**src/rtl/id_hazard_ctrl_pkg.sv**
```systemverilog
// Shared definitions for the ID-stage hazard controller: stage indices, timing field types
// and default multiply/divide unit latencies.
package id_hazard_ctrl_pkg;

  localparam int unsigned STG_GRF = 0;
  localparam int unsigned STG_E   = 1;
  localparam int unsigned STG_M   = 2;
  localparam int unsigned STG_W   = 3;

  localparam int unsigned T_W_DEF         = 2;
  localparam int unsigned MULT_CYCLES_DEF = 5;
  localparam int unsigned DIV_CYCLES_DEF  = 10;

  typedef logic [T_W_DEF-1:0] tuse_t;
  typedef logic [T_W_DEF-1:0] tnew_t;

endpackage

```
**src/rtl/id_hazard_ctrl_if.sv**
```systemverilog
// Decoder-summary / hazard-result bundle between the ID stage and the hazard controller.
interface id_hazard_ctrl_if
  import id_hazard_ctrl_pkg::*;
#(
  parameter int unsigned ADDR_W = 5,
  parameter int unsigned T_W    = T_W_DEF,
  parameter int unsigned SEL_W  = 2
);
  logic              id_valid;
  logic [ADDR_W-1:0] id_rs;
  logic [ADDR_W-1:0] id_rt;
  logic              id_rs_use;
  logic              id_rt_use;
  logic [T_W-1:0]    id_tuse_rs;
  logic [T_W-1:0]    id_tuse_rt;
  logic [ADDR_W-1:0] id_dst;
  logic [T_W-1:0]    id_tnew;
  logic              id_md_use;
  logic              md_start;
  logic              md_is_div;
  logic              stall;
  logic [SEL_W-1:0]  fwd_rs_sel;
  logic [SEL_W-1:0]  fwd_rt_sel;
  logic              md_busy;

  modport master (
    output id_valid, id_rs, id_rt, id_rs_use, id_rt_use, id_tuse_rs, id_tuse_rt,
    output id_dst, id_tnew, id_md_use, md_start, md_is_div,
    input  stall, fwd_rs_sel, fwd_rt_sel, md_busy
  );

  modport slave (
    input  id_valid, id_rs, id_rt, id_rs_use, id_rt_use, id_tuse_rs, id_tuse_rt,
    input  id_dst, id_tnew, id_md_use, md_start, md_is_div,
    output stall, fwd_rs_sel, fwd_rt_sel, md_busy
  );

endinterface

```
**src/rtl/id_md_busy_counter.sv**
```systemverilog
// Multiply/divide unit busy counter: loads the operation latency on start (restarting if
// already busy) and counts down to zero.
module id_md_busy_counter
  import id_hazard_ctrl_pkg::*;
#(
  parameter int unsigned MULT_CYCLES = MULT_CYCLES_DEF,
  parameter int unsigned DIV_CYCLES  = DIV_CYCLES_DEF
) (
  input  logic clk,
  input  logic rst_n,
  input  logic i_start,
  input  logic i_is_div,
  output logic o_busy
);

  localparam int unsigned MaxCycles = (DIV_CYCLES > MULT_CYCLES) ? DIV_CYCLES : MULT_CYCLES;
  localparam int unsigned CntW      = $clog2(MaxCycles + 1);

  logic [CntW-1:0] r_cnt;
  logic [CntW-1:0] w_cnt_nxt;

  always_comb begin
    w_cnt_nxt = r_cnt;
    if (i_start) begin
      w_cnt_nxt = i_is_div ? CntW'(DIV_CYCLES) : CntW'(MULT_CYCLES);
    end else if (r_cnt != '0) begin
      w_cnt_nxt = r_cnt - CntW'(1);
    end
  end

  always_ff @(posedge clk or negedge rst_n) begin
    if (!rst_n) begin
      r_cnt <= '0;
    end else begin
      r_cnt <= w_cnt_nxt;
    end
  end

  assign o_busy = (r_cnt != '0);

endmodule

```
**src/rtl/id_hazard_ctrl.sv**
```systemverilog
// ID-stage hazard controller: scoreboard of in-flight register writes per post-ID stage,
// producing the ID stall request and the rs/rt forwarding selects.
module id_hazard_ctrl
  import id_hazard_ctrl_pkg::*;
#(
  parameter int unsigned STAGES      = 3,
  parameter int unsigned ADDR_W      = 5,
  parameter int unsigned T_W         = T_W_DEF,
  parameter int unsigned MULT_CYCLES = MULT_CYCLES_DEF,
  parameter int unsigned DIV_CYCLES  = DIV_CYCLES_DEF,
  parameter int unsigned SEL_W       = $clog2(STAGES + 1)
) (
  input logic            clk,
  input logic            rst_n,
  id_hazard_ctrl_if.slave hz
);

  logic              w_valid [STAGES:1];
  logic [ADDR_W-1:0] w_dst   [STAGES:1];
  logic [T_W-1:0]    w_tnew  [STAGES:1];
  logic [STAGES:1]   w_hit_rs;
  logic [STAGES:1]   w_hit_rt;

  logic             w_stall;
  logic             w_stall_rs;
  logic             w_stall_rt;
  logic [SEL_W-1:0] w_fwd_rs;
  logic [SEL_W-1:0] w_fwd_rt;
  logic             w_md_busy;

  for (genvar k = STG_E; k <= STAGES; k++) begin : g_stage
    logic              r_valid;
    logic [ADDR_W-1:0] r_dst;
    logic [T_W-1:0]    r_tnew;
    logic              w_nxt_valid;
    logic [ADDR_W-1:0] w_nxt_dst;
    logic [T_W-1:0]    w_nxt_tnew;

    if (k == STG_E) begin : g_head
      // A stalled ID instruction stays put, so E receives a bubble.
      assign w_nxt_valid = hz.id_valid & ~w_stall;
      assign w_nxt_dst   = hz.id_dst;
      assign w_nxt_tnew  = hz.id_tnew;
    end else begin : g_tail
      assign w_nxt_valid = w_valid[k-1];
      assign w_nxt_dst   = w_dst[k-1];
      assign w_nxt_tnew  = (w_tnew[k-1] == '0) ? '0 : w_tnew[k-1] - T_W'(1);
    end

    always_ff @(posedge clk or negedge rst_n) begin
      if (!rst_n) begin
        r_valid <= 1'b0;
        r_dst   <= '0;
        r_tnew  <= '0;
      end else begin
        r_valid <= w_nxt_valid;
        r_dst   <= w_nxt_dst;
        r_tnew  <= w_nxt_tnew;
      end
    end

    assign w_valid[k]  = r_valid;
    assign w_dst[k]    = r_dst;
    assign w_tnew[k]   = r_tnew;
    // A nonzero source address excludes dst==0 entries from matching.
    assign w_hit_rs[k] = r_valid & hz.id_rs_use & (hz.id_rs != '0) & (r_dst == hz.id_rs);
    assign w_hit_rt[k] = r_valid & hz.id_rt_use & (hz.id_rt != '0) & (r_dst == hz.id_rt);
  end

  // Walk from the deepest stage up so the nearest matching producer is the one kept.
  always_comb begin
    w_stall_rs = 1'b0;
    w_stall_rt = 1'b0;
    w_fwd_rs   = '0;
    w_fwd_rt   = '0;
    for (int k = STAGES; k >= 1; k--) begin
      if (w_hit_rs[k]) begin
        w_stall_rs = (w_tnew[k] > hz.id_tuse_rs);
        w_fwd_rs   = (w_tnew[k] == '0) ? SEL_W'(k) : '0;
      end
      if (w_hit_rt[k]) begin
        w_stall_rt = (w_tnew[k] > hz.id_tuse_rt);
        w_fwd_rt   = (w_tnew[k] == '0) ? SEL_W'(k) : '0;
      end
    end
  end

  id_md_busy_counter #(
    .MULT_CYCLES(MULT_CYCLES),
    .DIV_CYCLES (DIV_CYCLES)
  ) u_md_busy_counter (
    .clk     (clk),
    .rst_n   (rst_n),
    .i_start (hz.md_start),
    .i_is_div(hz.md_is_div),
    .o_busy  (w_md_busy)
  );

  // rst_n gating keeps a same-cycle md_start from raising stall while in reset.
  assign w_stall = rst_n & hz.id_valid &
                   (w_stall_rs | w_stall_rt | (hz.id_md_use & (w_md_busy | hz.md_start)));

  assign hz.stall      = w_stall;
  assign hz.fwd_rs_sel = w_fwd_rs;
  assign hz.fwd_rt_sel = w_fwd_rt;
  assign hz.md_busy    = w_md_busy;

endmodule

```
**src/flat_wrapper.sv**
```systemverilog
// flat-port wrapper written by rule: the top's interface ports become plain ports
module id_hazard_ctrl_flat import id_hazard_ctrl_pkg::*;
#(
  parameter int unsigned STAGES      = 3,
  parameter int unsigned ADDR_W      = 5,
  parameter int unsigned T_W         = T_W_DEF,
  parameter int unsigned MULT_CYCLES = MULT_CYCLES_DEF,
  parameter int unsigned DIV_CYCLES  = DIV_CYCLES_DEF,
  parameter int unsigned SEL_W       = $clog2(STAGES + 1)
)
  (clk, rst_n, hz_id_valid, hz_id_rs, hz_id_rt, hz_id_rs_use, hz_id_rt_use, hz_id_tuse_rs, hz_id_tuse_rt, hz_id_dst, hz_id_tnew, hz_id_md_use, hz_md_start, hz_md_is_div, hz_stall, hz_fwd_rs_sel, hz_fwd_rt_sel, hz_md_busy);
  id_hazard_ctrl_if #(.ADDR_W(ADDR_W), .T_W(T_W), .SEL_W(SEL_W)) hz_i ();
  input logic clk;
  input logic rst_n;
  input wire logic [$bits(hz_i.id_valid)-1:0] hz_id_valid;
  input wire logic [$bits(hz_i.id_rs)-1:0] hz_id_rs;
  input wire logic [$bits(hz_i.id_rt)-1:0] hz_id_rt;
  input wire logic [$bits(hz_i.id_rs_use)-1:0] hz_id_rs_use;
  input wire logic [$bits(hz_i.id_rt_use)-1:0] hz_id_rt_use;
  input wire logic [$bits(hz_i.id_tuse_rs)-1:0] hz_id_tuse_rs;
  input wire logic [$bits(hz_i.id_tuse_rt)-1:0] hz_id_tuse_rt;
  input wire logic [$bits(hz_i.id_dst)-1:0] hz_id_dst;
  input wire logic [$bits(hz_i.id_tnew)-1:0] hz_id_tnew;
  input wire logic [$bits(hz_i.id_md_use)-1:0] hz_id_md_use;
  input wire logic [$bits(hz_i.md_start)-1:0] hz_md_start;
  input wire logic [$bits(hz_i.md_is_div)-1:0] hz_md_is_div;
  output wire logic [$bits(hz_i.stall)-1:0] hz_stall;
  output wire logic [$bits(hz_i.fwd_rs_sel)-1:0] hz_fwd_rs_sel;
  output wire logic [$bits(hz_i.fwd_rt_sel)-1:0] hz_fwd_rt_sel;
  output wire logic [$bits(hz_i.md_busy)-1:0] hz_md_busy;
  assign hz_i.id_valid = hz_id_valid;
  assign hz_i.id_rs = hz_id_rs;
  assign hz_i.id_rt = hz_id_rt;
  assign hz_i.id_rs_use = hz_id_rs_use;
  assign hz_i.id_rt_use = hz_id_rt_use;
  assign hz_i.id_tuse_rs = hz_id_tuse_rs;
  assign hz_i.id_tuse_rt = hz_id_tuse_rt;
  assign hz_i.id_dst = hz_id_dst;
  assign hz_i.id_tnew = hz_id_tnew;
  assign hz_i.id_md_use = hz_id_md_use;
  assign hz_i.md_start = hz_md_start;
  assign hz_i.md_is_div = hz_md_is_div;
  assign hz_stall = hz_i.stall;
  assign hz_fwd_rs_sel = hz_i.fwd_rs_sel;
  assign hz_fwd_rt_sel = hz_i.fwd_rt_sel;
  assign hz_md_busy = hz_i.md_busy;
  id_hazard_ctrl #(.STAGES(STAGES), .ADDR_W(ADDR_W), .T_W(T_W), .MULT_CYCLES(MULT_CYCLES), .DIV_CYCLES(DIV_CYCLES), .SEL_W(SEL_W)) u_core (.clk(clk), .rst_n(rst_n), .hz(hz_i));
endmodule
```
**config.mk**
```make
export PLATFORM = asap7
export DESIGN_NAME = id_hazard_ctrl_flat
export DESIGN_NICKNAME = d
export VERILOG_FILES = /design/src/rtl/id_hazard_ctrl_pkg.sv /design/src/rtl/id_hazard_ctrl_if.sv /design/src/rtl/id_md_busy_counter.sv /design/src/rtl/id_hazard_ctrl.sv /design/src/flat_wrapper.sv
export SDC_FILE = /design/constraint.sdc
export NUM_CORES = 1
export LEC_CHECK = 0
export ABC_AREA = 1
export BUFFER_PORTS_ARGS = -buffer_cell BUFx2_ASAP7_75t_R
export CAP_MARGIN = 25
export CORE_MARGIN = 1
export CORE_UTILIZATION = 58
export CORNER = TC
export CTS_CLUSTER_DIAMETER = 30
export DETAILED_ROUTE_END_ITERATION = 8
export PLACE_DENSITY = 0.87
export SETUP_SLACK_MARGIN = 50.0
export SLEW_MARGIN = 40
export SYNTH_ARGS = -nofsm -noshare
export SYNTH_HDL_FRONTEND = slang
export SYNTH_SLANG_ARGS = --single-unit
```
**constraint.sdc**
```tcl
# times in ps, capacitances in fF
create_clock -name clk -period 330 [get_ports clk]
set_input_delay 33 -clock clk [delete_from_list [all_inputs] [get_ports clk]]
set_output_delay 33 -clock clk [all_outputs]
set_load 0.5 [all_outputs]
```
==> Yosys cells after proc, flatten, opt, wreduce, memory -nomap -nowiden <==
Cells that the tools add are included.
{ "totals": {"out_inout_bits": 6, "inputBits": 29, "reg_bits": 28} }
{ "classes": {"eq_ne": 6, "magnitude_cmp": 6, "reduce_logical": 7, "n_mux": 20, "bitwise_logic": 26, "n_addsub": 3} }
{ "ops": {"columns": ["cell", "count"], "rows": [
  ["5-bit equality test", 6],
  ["1-bit bitwise AND", 22],
  ["2-bit 2-to-1 mux", 10],
  ["2-bit greater-than comparator", 6],
  ["4-bit 2-to-1 mux", 3],
  ["5-bit nonzero test", 2],
  ["1-bit 2-to-1 mux", 7],
  ["2-bit logical NOT", 3],
  ["4-bit nonzero test", 1],
  ["2-bit by 1-bit subtractor with 2-bit output, second input constant", 2],
  ["4-bit by 1-bit subtractor with 4-bit output, second input constant", 1],
  ["1-bit OR", 3],
  ["2-bit nonzero test", 1],
  ["1-bit NOT", 1]
]} }

==> Logic depth before layout (Yosys ltp) <==
Gate-level depths: netlist of the first run.
{ "depth": {"word_depth": 11, "ltp_mapped": 11, "mapped_depth_nobuf": 11} }

==> By module <==
From an unflattened synthesis of the first run, not the netlist that was laid out.
{ "unflattened": {"cells_unflattened": 247, "area_unflattened_um2": 32.193} }
{ "modules_own_cells": {"columns": ["module", "seq_area_each_um2", "n_inst", "cells_each", "area_each_um2"], "rows": [
  ["id_hazard_ctrl", 9.098, 1, 220, 28.402],
  ["id_md_busy_counter", 1.516, 1, 27, 3.791]
]} }

==> Worst setup path before layout of the first run <==
No wires, ideal clock.
{ "synth_timing": {"path_kind": "reg2out", "start": "register u_core.g_stage[2].r_dst[0]", "end": "output port hz_stall", "slack_ps": 65.4, "path_buffers": 0, "arrival_time_ps": 231.6, "path_stages_with_launch": 11, "cell_sequence": "DFFASRHQNx1 > XOR2x1 > NAND2x2 > INVx2 > NAND2x1 > NOR2x1 > AOI21x1 > NOR2x1 > NOR2x1 > NAND2x1 > AND2x4"} }
{ "synth_via": {"elab_chain_len": 7, "elab_cells_between_ends": 11} }
{ "synth_rtl": {"columns": ["element", "line", "text"], "rows": [
  ["from (decl)", "id_hazard_ctrl.sv:33", "logic [ADDR_W-1:0] r_dst;"],
  ["from (signal assigned)", "id_hazard_ctrl.sv:57", "r_dst <= w_nxt_dst;"],
  ["5-bit equality test, on equally long branches", "id_hazard_ctrl.sv:66, id_hazard_ctrl.sv:67", null],
  ["1-bit bitwise AND, on equally long branches", "id_hazard_ctrl.sv:66, id_hazard_ctrl.sv:67", null],
  ["1-bit 2-to-1 mux, on equally long branches (2 in series)", "id_hazard_ctrl.sv:77, id_hazard_ctrl.sv:81", null],
  ["1-bit OR * (2 in series)", "id_hazard_ctrl.sv:101", "(w_stall_rs | w_stall_rt | (hz.id_md_use & (w_md_busy | hz.md_start)));"],
  ["1-bit bitwise AND *", "id_hazard_ctrl.sv:100", "assign w_stall = rst_n & hz.id_valid &"],
  ["to (decl)", "flat_wrapper.sv:27", "output wire logic [$bits(hz_i.stall)-1:0] hz_stall;"]
]} }
Mark *: on every way between the ends. The rest lies on a longest branch, timed or not.

==> Final worst setup path of the first run <==
Ends and elaborated chain as after synthesis.

==> results of run 1 <==
==> logic make-up after synthesis <==
logic type	Yosys count
other	1
flip-flops	28
adder cells (fa/ha/maj)	5
buffers and inverters	43
AND/OR/NAND/NOR	112
AO/OA/AOI/OAI	21
XOR/XNOR	19
==> synthesized netlist by cell type (all sizes together) <==
| cell type | n | area (um^2) |
|---|---|---|
| INV | 35 | 1.57 |
| XNOR2 | 11 | 1.78 |
| AO21 | 1 | 0.0875 |
| OA21 | 2 | 0.204 |
| AND3 | 6 | 0.642 |
| DFFASRHQN | 28 | 10.6 |
| NAND2 | 37 | 3.41 |
| OR4 | 1 | 0.102 |
| TIEHI | 1 | 0.0437 |
| AOI21 | 7 | 0.816 |
| AOI211 | 1 | 0.175 |
| AND4 | 1 | 0.102 |
| OAI22 | 2 | 0.292 |
| NOR3 | 4 | 0.773 |
| OA211 | 1 | 0.117 |
| OAI21 | 5 | 0.583 |
| MAJ | 5 | 0.656 |
| BUF | 8 | 0.860 |
| AND2 | 8 | 0.758 |
| OR5 | 1 | 0.117 |
| XOR2 | 8 | 1.30 |
| NAND3 | 5 | 0.933 |
| OR3 | 3 | 0.262 |
| NOR2 | 43 | 3.88 |
| AOI22 | 2 | 0.292 |
| OR2 | 3 | 0.262 |
==> where the power goes <==
| part | total [mW] | switching, mW | internal (mW) |
|---|---|---|---|
| combinational | 0.0714 | 0.0375 | 0.0339 |
| clock | 0.0501 | 0.0304 | 0.0197 |
| sequential | 0.0921 | 0.00821 | 0.0839 |
| total | 0.214 | 0.0761 | 0.137 |
==> layer usage <==
metal,vias up,GRT usage [%]
M7,-,0
M6,0,0
M5,0,2.91
M4,21,1.98
M3,100,16.5
M2,1139,17.5
M1,828,-
==> critical path, stage by stage (launching register included) <==
cell         delay [ps]
DFFASRHQNx1          82
XOR2x1               37
NAND2x2              17
INVx2                 9
NAND2x1              13
NOR2x1               15
AOI21x1              17
NOR2x1               15
NOR2x1               13
NAND2x1              15
AND2x4               22
BUFx6f               15
==> worst paths after layout <==
path                                                          end  slack [ps]  cells after the start
min in group asynchronous       u_core.u_md_busy_counter.r_cnt[3]          13                      3
worst min-delay path            u_core.u_md_busy_counter.r_cnt[1]           3                      3
worst max register to register          u_core.g_stage[1].r_valid          44                     11
worst min register to register          u_core.g_stage[2].r_valid          58                      1
max in group asynchronous              u_core.g_stage[2].r_dst[0]         288                      3
worst max-delay path                                     hz_stall         -28                     11
==> registers in the layout (all words and copies together), names as in the netlist <==
signal,flops
u_core.g_stage.r_dst,15
u_core.g_stage.r_tnew,6
u_core.g_stage.r_valid,3
u_core.u_md_busy_counter.r_cnt,4
==> area by class of cell <==
cell class / instances / area, um^2 / share of cell area (%)
clock buffer: 4 / 0.394 / 1.05
inverter: 35 / 1.59 / 4.25
multi-input combinational: 157 / 17.5 / 47.0
sequential: 28 / 10.6 / 28.4
tap: 52 / 1.52 / 4.06
tie: 28 / 1.22 / 3.28
timing repair buffer: 58 / 4.48 / 12.0
==> metrics by stage <==
step	TNS [ps]	hold slack, ps
5_1_grt	-135	1.57
3_3_place_gp	0	38.4
4_1_cts	-80.6	4.29
3_5_place_dp	0	38.5
6_report	-86.8	2.69
2_1_floorplan	0	11.8
==> repair_timing <==
action	4_1_cts	5_1_grt
endpoints found under the hold margin	12	0
gates resized for setup	6	1
setup buffers	4	2
hold buffers	16	0
pin swaps	11	3
endpoints found under the setup margin	5	5
==> results.py, run 1 <==
metrics = {
    "grt": {
        "grt_usage_pct": 8.00,
        "grt_pass1_vias": 2028,
        "grt_pass1_wl_um": 885,
        "grt_max_degree": 30,
        "grt_remaining_overflow": 0,
    },
    "synthesis": {
        "ys_warn_count": 1,
        "ys_types": 37,
        "synth_comb_area_leader": "simple AND/OR/NAND/NOR gates",
        "synth_compound_gate_area_share_pct": 8.38,
        "netlist_instances": 229,
        "post_synth_and_or_nand_nor_area_fraction_pct": 36.7,
        "ys_seq_area_share_pct": 34.7,
        "netlist_area_um2": 30.6,
        "synthAdderAreaFrac_pct": 2.14,
        "ys_ff_latch": 28,
        "syn_avg_cell_area_um2": 0.134,
        "synth_xor_area_share_pct": 10.0,
    },
    "timing": {
        "fin_crit_ps": 358,
        "skew_ps": 4.95,
        "max_slew_margin_pct": 72.3,
        "period_share_pct": 109,
        "final-max-slew-violation-count": 0,
        "hold_violations": 0,
        "setup_viol": 5,
        "setup_ws_ps": -28.1,
        "rsz0062_at_grt": "yes",
        "max_freq_mhz": 2790,
        "tightest_slew_ps": 88.7,
    },
    "placement": {
        "hpwl_um": 434,
        "placed_area_um2": 35.1,
        "dp.cells": 336,
        "pre_cts_ws_ps": 30.4,
        "gp_congestion": 0.510,
        "io_buffers": 34,
    },
    "power": {
        "ir_drop_uv": 1720,
        "powerDensity_nw_per_um2": 5720,
        "p_total_uw": 214,
        "p_leak_nw": 24.7,
    },
    "cts": {
        "cts_tree": "done",
        "path_clk_slew_ps": 49,
        "htreeDepth": 1,
        "clock_latency_ps": 54,
        "clk_path_buf_depth": 2,
        "cts_root_buf": "BUFx2",
        "cts.sinks": 28,
        "cts_buffers": 3,
    },
    "detailed_routing": {
        "drt_iter0_markers": 22,
        "wl_m3_um": 283,
        "drt-m2-wl_um": 202,
        "drcViolationCount": 0,
        "wl_m4_um": 37,
        "antenna_left": 0,
        "wire_per_inst_um": 1.51,
        "vias": 2088,
        "routed.top_layer": "M5",
        "viasPerCell": 5.77,
        "dr.pass1.iters": 3,
        "drt-total-wl_um": 546,
    },
    "worst_setup_path": {
        "cp.required_ps": 297,
        "crit_arrival_ps": 325,
        "start_kind": "register",
        "worst-path-max-fanout": 3,
        "critPathCaptureType": "primary output",
        "crit_type": "register to primary output",
        "regToRegStartpoint": "u_core.g_stage[2].r_dst[0]",
        "startpoint": "u_core.g_stage[2].r_dst[0]",
    },
    "final_layout": {
        "nets": 340,
        "fill_cells": 265,
        "final_area_um2": 37.4,
        "layout-drive-gt1-share_pct": 35.5,
        "antenna_cells": 0,
        "layout_common_cells": "BUFx2, NOR2x1, NAND2x1",
        "syn2layout_area_growth_pct": 21.9,
        "utilization_pct": 73.5,
        "layout_commonest_cell": "BUFx2",
        "final_cells": 362,
    },
    "floorplanning": {
        "rows": 26,
        "fp.coreArea_um2": 50.8,
        "pin_count": 35,
        "fp.dieArea_um2": 85.9,
        "start_util_pct": 60.3,
        "die_h_um": 9.27,
        "die_w_um": 9.27,
    },
    "min_path": {
        "hp-class": "primary input to register",
        "hold_start": "hz_md_start",
    },
    "job": {
        "drv_cap": 0,
    },
    "outcome": {
        "outcome": "finished, violations left",
        "violations": "setup timing",
    },
}
(Power assumes the default switching activity.)
==> inputs of run 2 (changes only) <==
--- a/config.mk
+++ b/config.mk
@@ -18,4 +18,6 @@
 export SLEW_MARGIN = 40
 export SYNTH_ARGS = -nofsm -noshare
 export SYNTH_HDL_FRONTEND = slang
+export SYNTH_HIERARCHICAL = 1
+export SYNTH_MINIMUM_KEEP_SIZE = 0
 export SYNTH_SLANG_ARGS = --single-unit
==> results.py, run 2 <==
metrics = {
    "outcome": {
        "outcome": "finished, violations left",
        "violations": "setup timing",
    },
    "power": {
        "powerDensity_nw_per_um2": 5460,
        "p_leak_nw": 26.3,
        "ir_drop_uv": 1860,
    },
    "cts": {
        "cts_tree": "done",
        "cts_root_buf": "BUFx2",
        "cts.sinks": 28,
        "htreeDepth": 1,
        "cts_buffers": 3,
        "clk_path_buf_depth": 2,
        "path_clk_slew_ps": 53,
        "clock_latency_ps": 55,
    },
    "synthesis": {
        "synthTopCellsByCount": "NAND2x1, NOR2x1, INVx1, DFFASRHQNx1, XOR2x2",
        "synthTopCellsByArea": "DFFASRHQNx1, NAND2x1, NOR2x1",
        "yosysTopAreaCell": "DFFASRHQNx1",
        "synthAdderAreaFrac_pct": 2.45,
        "synth_ff_type": "DFFASRHQNx1",
        "ys_ff_latch": 28,
        "synth_xor_area_share_pct": 10.1,
        "yosysMostFrequentCell": "NAND2x1",
        "ys_seq_area_share_pct": 33.0,
        "ys_types": 31,
        "netlist_instances": 247,
        "ys_warn_count": 34,
        "netlist_area_um2": 32.2,
        "yosys.area.top_type_share_pct": 33.0,
        "syn_avg_cell_area_um2": 0.130,
        "async_flop_share_pct": 100,
        "post_synth_and_or_nand_nor_area_fraction_pct": 36.5,
        "synth_compound_gate_area_share_pct": 9.74,
        "synth_comb_area_leader": "simple AND/OR/NAND/NOR gates",
    },
    "worst_setup_path": {
        "regToRegStartpoint": "u_core/g_stage[1].r_dst[4]",
        "path_depth": 9,
        "critPathMostFrequentCell": "NAND2x2",
        "critPathSlowestCell": "DFFASRHQNx1",
        "start_kind": "register",
        "crit_arrival_ps": 324,
        "crit_type": "register to primary output",
        "rr_worst_depth": 11,
        "r2r_slack_ps": 40,
        "crit_family": "simple AND/OR/NAND/NOR gates",
        "worst-path-max-fanout": 5,
        "slowest_delay_ps": 84,
        "cp_cell_sequence": "XOR2x1 > NAND3x1 > NOR2x1 > NAND2x2 > OR2x2 > OAI21x1 > NAND2x2 > AND2x4 > BUFx6f",
        "reg2reg_to": "u_core/g_stage[1].r_valid",
        "path_buf_inv": 1,
        "cp.required_ps": 297,
        "critPathCaptureType": "primary output",
    },
    "final_layout": {
        "largest_reg_flops": 15,
        "layout_common_cells": "BUFx2, NAND2x1, NOR2x1",
        "multi_input_area_um2": 18.9,
        "antenna_cells": 0,
        "layout_commonest_cell": "BUFx2",
        "nets": 359,
        "top_register": "u_core/g_stage.r_dst",
        "syn2layout_area_growth_pct": 21.1,
        "layout-drive-gt1-share_pct": 36.2,
        "fill_cells": 310,
        "top_regs": "u_core/g_stage.r_dst (15), u_core/g_stage.r_tnew (6), u_core/u_md_busy_counter/r_cnt (4)",
        "ff_latch_area_um2": 10.6,
    },
    "placement": {
        "pre_cts_ws_ps": 37.7,
        "hpwl_um": 454,
        "io_buffers": 34,
        "gp_congestion": 0.514,
    },
    "job": {
        "drv_cap": 0,
    },
    "timing": {
        "fin_crit_ps": 357,
        "period_share_pct": 108,
        "final-max-slew-violation-count": 0,
        "rsz0062_at_grt": "yes",
        "skew_ps": 7.24,
        "hold_violations": 0,
        "whs_ps": 1.22,
        "setup_ws_ps": -26.6,
        "max_slew_margin_pct": 71.1,
        "setup_viol": 5,
        "tightest_slew_ps": 92.6,
        "max_freq_mhz": 2800,
    },
    "detailed_routing": {
        "drcViolationCount": 0,
        "dr.pass1.iters": 3,
        "antenna_left": 0,
        "drt_iter0_markers": 39,
        "vias": 2214,
        "drt-total-wl_um": 557,
        "wire_per_inst_um": 1.45,
        "viasPerCell": 5.78,
    },
    "grt": {
        "grt_max_degree": 30,
        "grt_usage_pct": 8.01,
        "grt_remaining_overflow": 0,
        "grt_pass1_vias": 2114,
        "grt_pass1_wl_um": 910,
    },
    "floorplanning": {
        "die_w_um": 9.45,
        "fp.coreArea_um2": 53.9,
        "die_h_um": 9.45,
        "fp.dieArea_um2": 89.3,
        "pin_count": 35,
        "rows": 27,
        "start_util_pct": 59.7,
    },
    "min_path": {
        "hold_end": "u_core/g_stage[1].r_dst[2]",
        "hold_start": "hz_id_dst[2]",
        "whs_path_depth": 3,
        "hp-class": "primary input to register",
    },
}
## run 2: metal layers
| metal | GRT usage [%] | routed length, um | vias to the layer above |
|---|---|---|---|
| M7 | 0 | 0 | - |
| M6 | 0 | 0 | 0 |
| M5 | 2.71 | 21 | 0 |
| M4 | 1.06 | 37 | 22 |
| M3 | 16.8 | 284 | 106 |
| M2 | 18.2 | 214 | 1207 |
| M1 | - | - | 879 |
## run 2: where the power goes
part | internal [mW] | leakage [nW] | switching, mW
Clock | 0.0109 | 0.281 | 0.0325
Sequential | 0.0833 | 4.90 | 0.00961
Combinational | 0.0354 | 21.1 | 0.0414
## run 2: worst max-delay path by stage
stage | from | to | slack [ps]
global route | u_core/g_stage[1].r_dst[3] | hz_stall | -36
finish | u_core/g_stage[1].r_dst[1] | hz_stall | -27
floorplan | u_core/g_stage[1].r_dst[3] | hz_stall | 63
CTS | u_core/g_stage[1].r_dst[1] | hz_stall | -26
global placement | u_core/g_stage[1].r_dst[3] | hz_stall | 39
detailed placement | u_core/g_stage[2].r_dst[3] | hz_stall | 38
## run 2: logic make-up after synthesis
family	after synthesis
and+or+nand+nor	118
buffers and inverters	46
DFF	28
AOI/OAI and AO/OA	27
xor gates and xnor gates	20
adders and majority gates	6
other	2
## run 2: per-stage QoR
stage / TNS, ps / power [mW] / area (um^2) / std cells / utilization, %
2_1_floorplan: 0 / 0.152 / 33.3 / 273 / -
3_3_place_gp: 0 / 0.165 / 36.7 / 356 / 68.1
3_5_place_dp: 0 / 0.166 / 36.7 / 356 / 68.1
4_1_cts: -101 / 0.213 / 38.8 / 381 / 71.9
5_1_grt: -156 / 0.220 / 39.0 / 383 / 72.3
6_report: -96.4 / 0.213 / 39.0 / 383 / 72.3
## run 2: layout make-up
class | count | share of cell area, %
tie | 28 | 3.14
multi-input combinational | 171 | 48.5
tap | 54 | 4.04
clock buffer | 3 | 0.561
clock inverter | 1 | 0.187
timing repair buffer | 58 | 11.6
inverter | 40 | 4.71
sequential | 28 | 27.2
## run 2: what timing repair did
action | in CTS | in global routing
hold endpoints to repair | 16 | 0
setup buffers | 4 | 2
hold buffers | 17 | 0
resized for setup | 6 | 1
setup endpoints to repair | 5 | 6
pin swaps | 12 | 2
gates cloned | 0 | 0
## run 2: worst min-delay path, stage by stage
cell and delay (ps):
BUFx2 15, BUFx2 17, BUFx2 17
==> inputs of run 3 (changes only) <==
--- a/config.mk
+++ b/config.mk
@@ -21,3 +21,4 @@
 export SYNTH_HIERARCHICAL = 1
 export SYNTH_MINIMUM_KEEP_SIZE = 0
 export SYNTH_SLANG_ARGS = --single-unit
+export TNS_END_PERCENT = 50
==> results.py, run 3 (synthesis results as in run 2) <==
metrics = {
    "final_layout": {
        "utilization_pct": 72.1,
        "layout_commonest_cell": "BUFx2",
        "fill_cells": 313,
        "top_register": "u_core/g_stage.r_dst",
        "top_regs": "u_core/g_stage.r_dst (15), u_core/g_stage.r_tnew (6), u_core/u_md_busy_counter/r_cnt (4)",
        "syn2layout_area_growth_pct": 20.7,
        "layout_common_cells": "BUFx2, NAND2x1, NOR2x1",
        "nets": 358,
        "largest_reg_flops": 15,
        "antenna_cells": 0,
        "final_cells": 382,
        "layout-drive-gt1-share_pct": 35.7,
    },
    "power": {
        "ir_drop_uv": 1860,
        "powerDensity_nw_per_um2": 5460,
        "p_leak_nw": 26.1,
    },
    "floorplanning": {
        "rows": 27,
        "start_util_pct": 59.7,
        "pin_count": 35,
        "fp.dieArea_um2": 89.3,
        "die_w_um": 9.45,
        "fp.coreArea_um2": 53.9,
        "die_h_um": 9.45,
    },
    "min_path": {
        "hold_end": "u_core/g_stage[1].r_dst[2]",
        "hold_start": "hz_id_dst[2]",
        "whs_path_depth": 3,
        "hp-class": "primary input to register",
    },
    "timing": {
        "setup_ws_ps": -30.8,
        "fin_crit_ps": 361,
        "period_share_pct": 109,
        "rsz0062_at_grt": "yes",
        "hold_violations": 0,
        "skew_ps": 7.18,
        "fin_tns_setup_ps": -115,
        "tightest_slew_ps": 92.0,
        "setup_viol": 5,
        "max_slew_margin_pct": 71.2,
        "final-max-slew-violation-count": 0,
        "max_freq_mhz": 2770,
    },
    "detailed_routing": {
        "dr.pass1.iters": 3,
        "wire_per_inst_um": 1.46,
        "drt-total-wl_um": 558,
        "vias": 2200,
        "drt_iter0_markers": 38,
        "antenna_left": 0,
        "viasPerCell": 5.76,
        "drcViolationCount": 0,
    },
    "cts": {
        "path_clk_slew_ps": 53,
        "cts.sinks": 28,
        "clock_latency_ps": 55,
        "htreeDepth": 1,
        "cts_root_buf": "BUFx2",
        "cts_tree": "done",
        "clk_path_buf_depth": 2,
        "cts_buffers": 3,
    },
    "job": {
        "drv_cap": 0,
    },
    "worst_setup_path": {
        "start_kind": "register",
        "crit_type": "register to primary output",
        "regToRegStartpoint": "u_core/g_stage[1].r_dst[3]",
        "cp.required_ps": 297,
        "crit_arrival_ps": 328,
        "rr_worst_depth": 11,
        "critPathCaptureType": "primary output",
        "r2r_slack_ps": 48,
        "reg2reg_to": "u_core/g_stage[1].r_valid",
        "worst-path-max-fanout": 5,
    },
    "placement": {
        "gp_congestion": 0.514,
        "io_buffers": 34,
        "dp.cells": 356,
        "hpwl_um": 454,
    },
    "grt": {
        "grt_usage_pct": 8.01,
        "grt_pass1_wl_um": 910,
        "grt_max_degree": 30,
        "grt_remaining_overflow": 0,
        "grt_pass1_vias": 2114,
    },
    "outcome": {
        "violations": "setup timing",
        "outcome": "finished, violations left",
    },
}
[run 3: area by class of cell]
cell class                      instances  area (um^2)  share of cell area, %
Timing Repair Buffer                   57         4.42                   11.4
Multi-Input combinational cell        171         18.9                   48.7
Clock buffer                            3        0.219                  0.563
Clock inverter                          1       0.0729                  0.188
Sequential cell                        28         10.6                   27.3
Inverter                               40         1.82                   4.69
Tap cell                               54         1.57                   4.05
Tie cell                               28         1.22                   3.15
[run 3: worst max path at each step]
stage	from	end	slack [ps]
6_report	u_core/g_stage[1].r_dst[3]	hz_fwd_rs_sel[1]	-31
5_1_grt	u_core/g_stage[1].r_dst[3]	hz_fwd_rs_sel[1]	-39
4_1_cts	u_core/g_stage[1].r_dst[1]	hz_stall	-26
3_5_place_dp	u_core/g_stage[2].r_dst[3]	hz_stall	38
3_3_place_gp	u_core/g_stage[1].r_dst[3]	hz_stall	39
2_1_floorplan	u_core/g_stage[1].r_dst[3]	hz_stall	63
[run 3: timing repair]
| action | 4_1_cts | 5_1_grt |
|---|---|---|
| pin swaps | 12 | 4 |
| hold buffers | 17 | 0 |
| hold endpoints to repair | 16 | 0 |
| endpoints found under the setup margin | 5 | 6 |
| setup buffers | 4 | 1 |
| gates resized for setup | 3 | 2 |
[run 3: through the flow]
step / hold WS, ps / worst slack (ps) / power [mW] / instance area (um^2)
3_3_place_gp: 38.4 / 38.7 / 0.165 / 36.7
5_1_grt: 0.0342 / -38.5 / 0.219 / 38.9
4_1_cts: 1.59 / -26.0 / 0.213 / 38.8
3_5_place_dp: 38.5 / 37.7 / 0.166 / 36.7
2_1_floorplan: 11.8 / 63.5 / 0.152 / 33.3
6_report: 1.34 / -30.8 / 0.212 / 38.9
[run 3: power by group]
part           leakage (nW)  internal (mW)  switching [mW]  total [mW]
registers              4.90         0.0833         0.00962      0.0929
clock network         0.281         0.0109          0.0324      0.0433
logic                  20.9         0.0349          0.0412      0.0762
total                  26.1          0.129          0.0833       0.212
[run 3: worst max-delay path, stage by stage, from the launching register on]
cell and delay (ps):
DFFASRHQNx1 87, BUFx3 29, NAND2x1 9, NAND2x1 19, INVx1 13, NAND2x1 13, NOR2x1 20, OR3x1 34
NOR2x1 14, AO21x2 19, BUFx3 16
[run 3: routing by layer]
| layer | routed length (um) | vias up | track usage, % |
|---|---|---|---|
| M1 | - | 877 | - |
| M2 | 212 | 1199 | 18.2 |
| M3 | 285 | 102 | 16.8 |
| M4 | 39 | 22 | 1.06 |
| M5 | 21 | 0 | 2.71 |
| M6 | 0 | 0 | 0 |
| M7 | 0 | - | 0 |
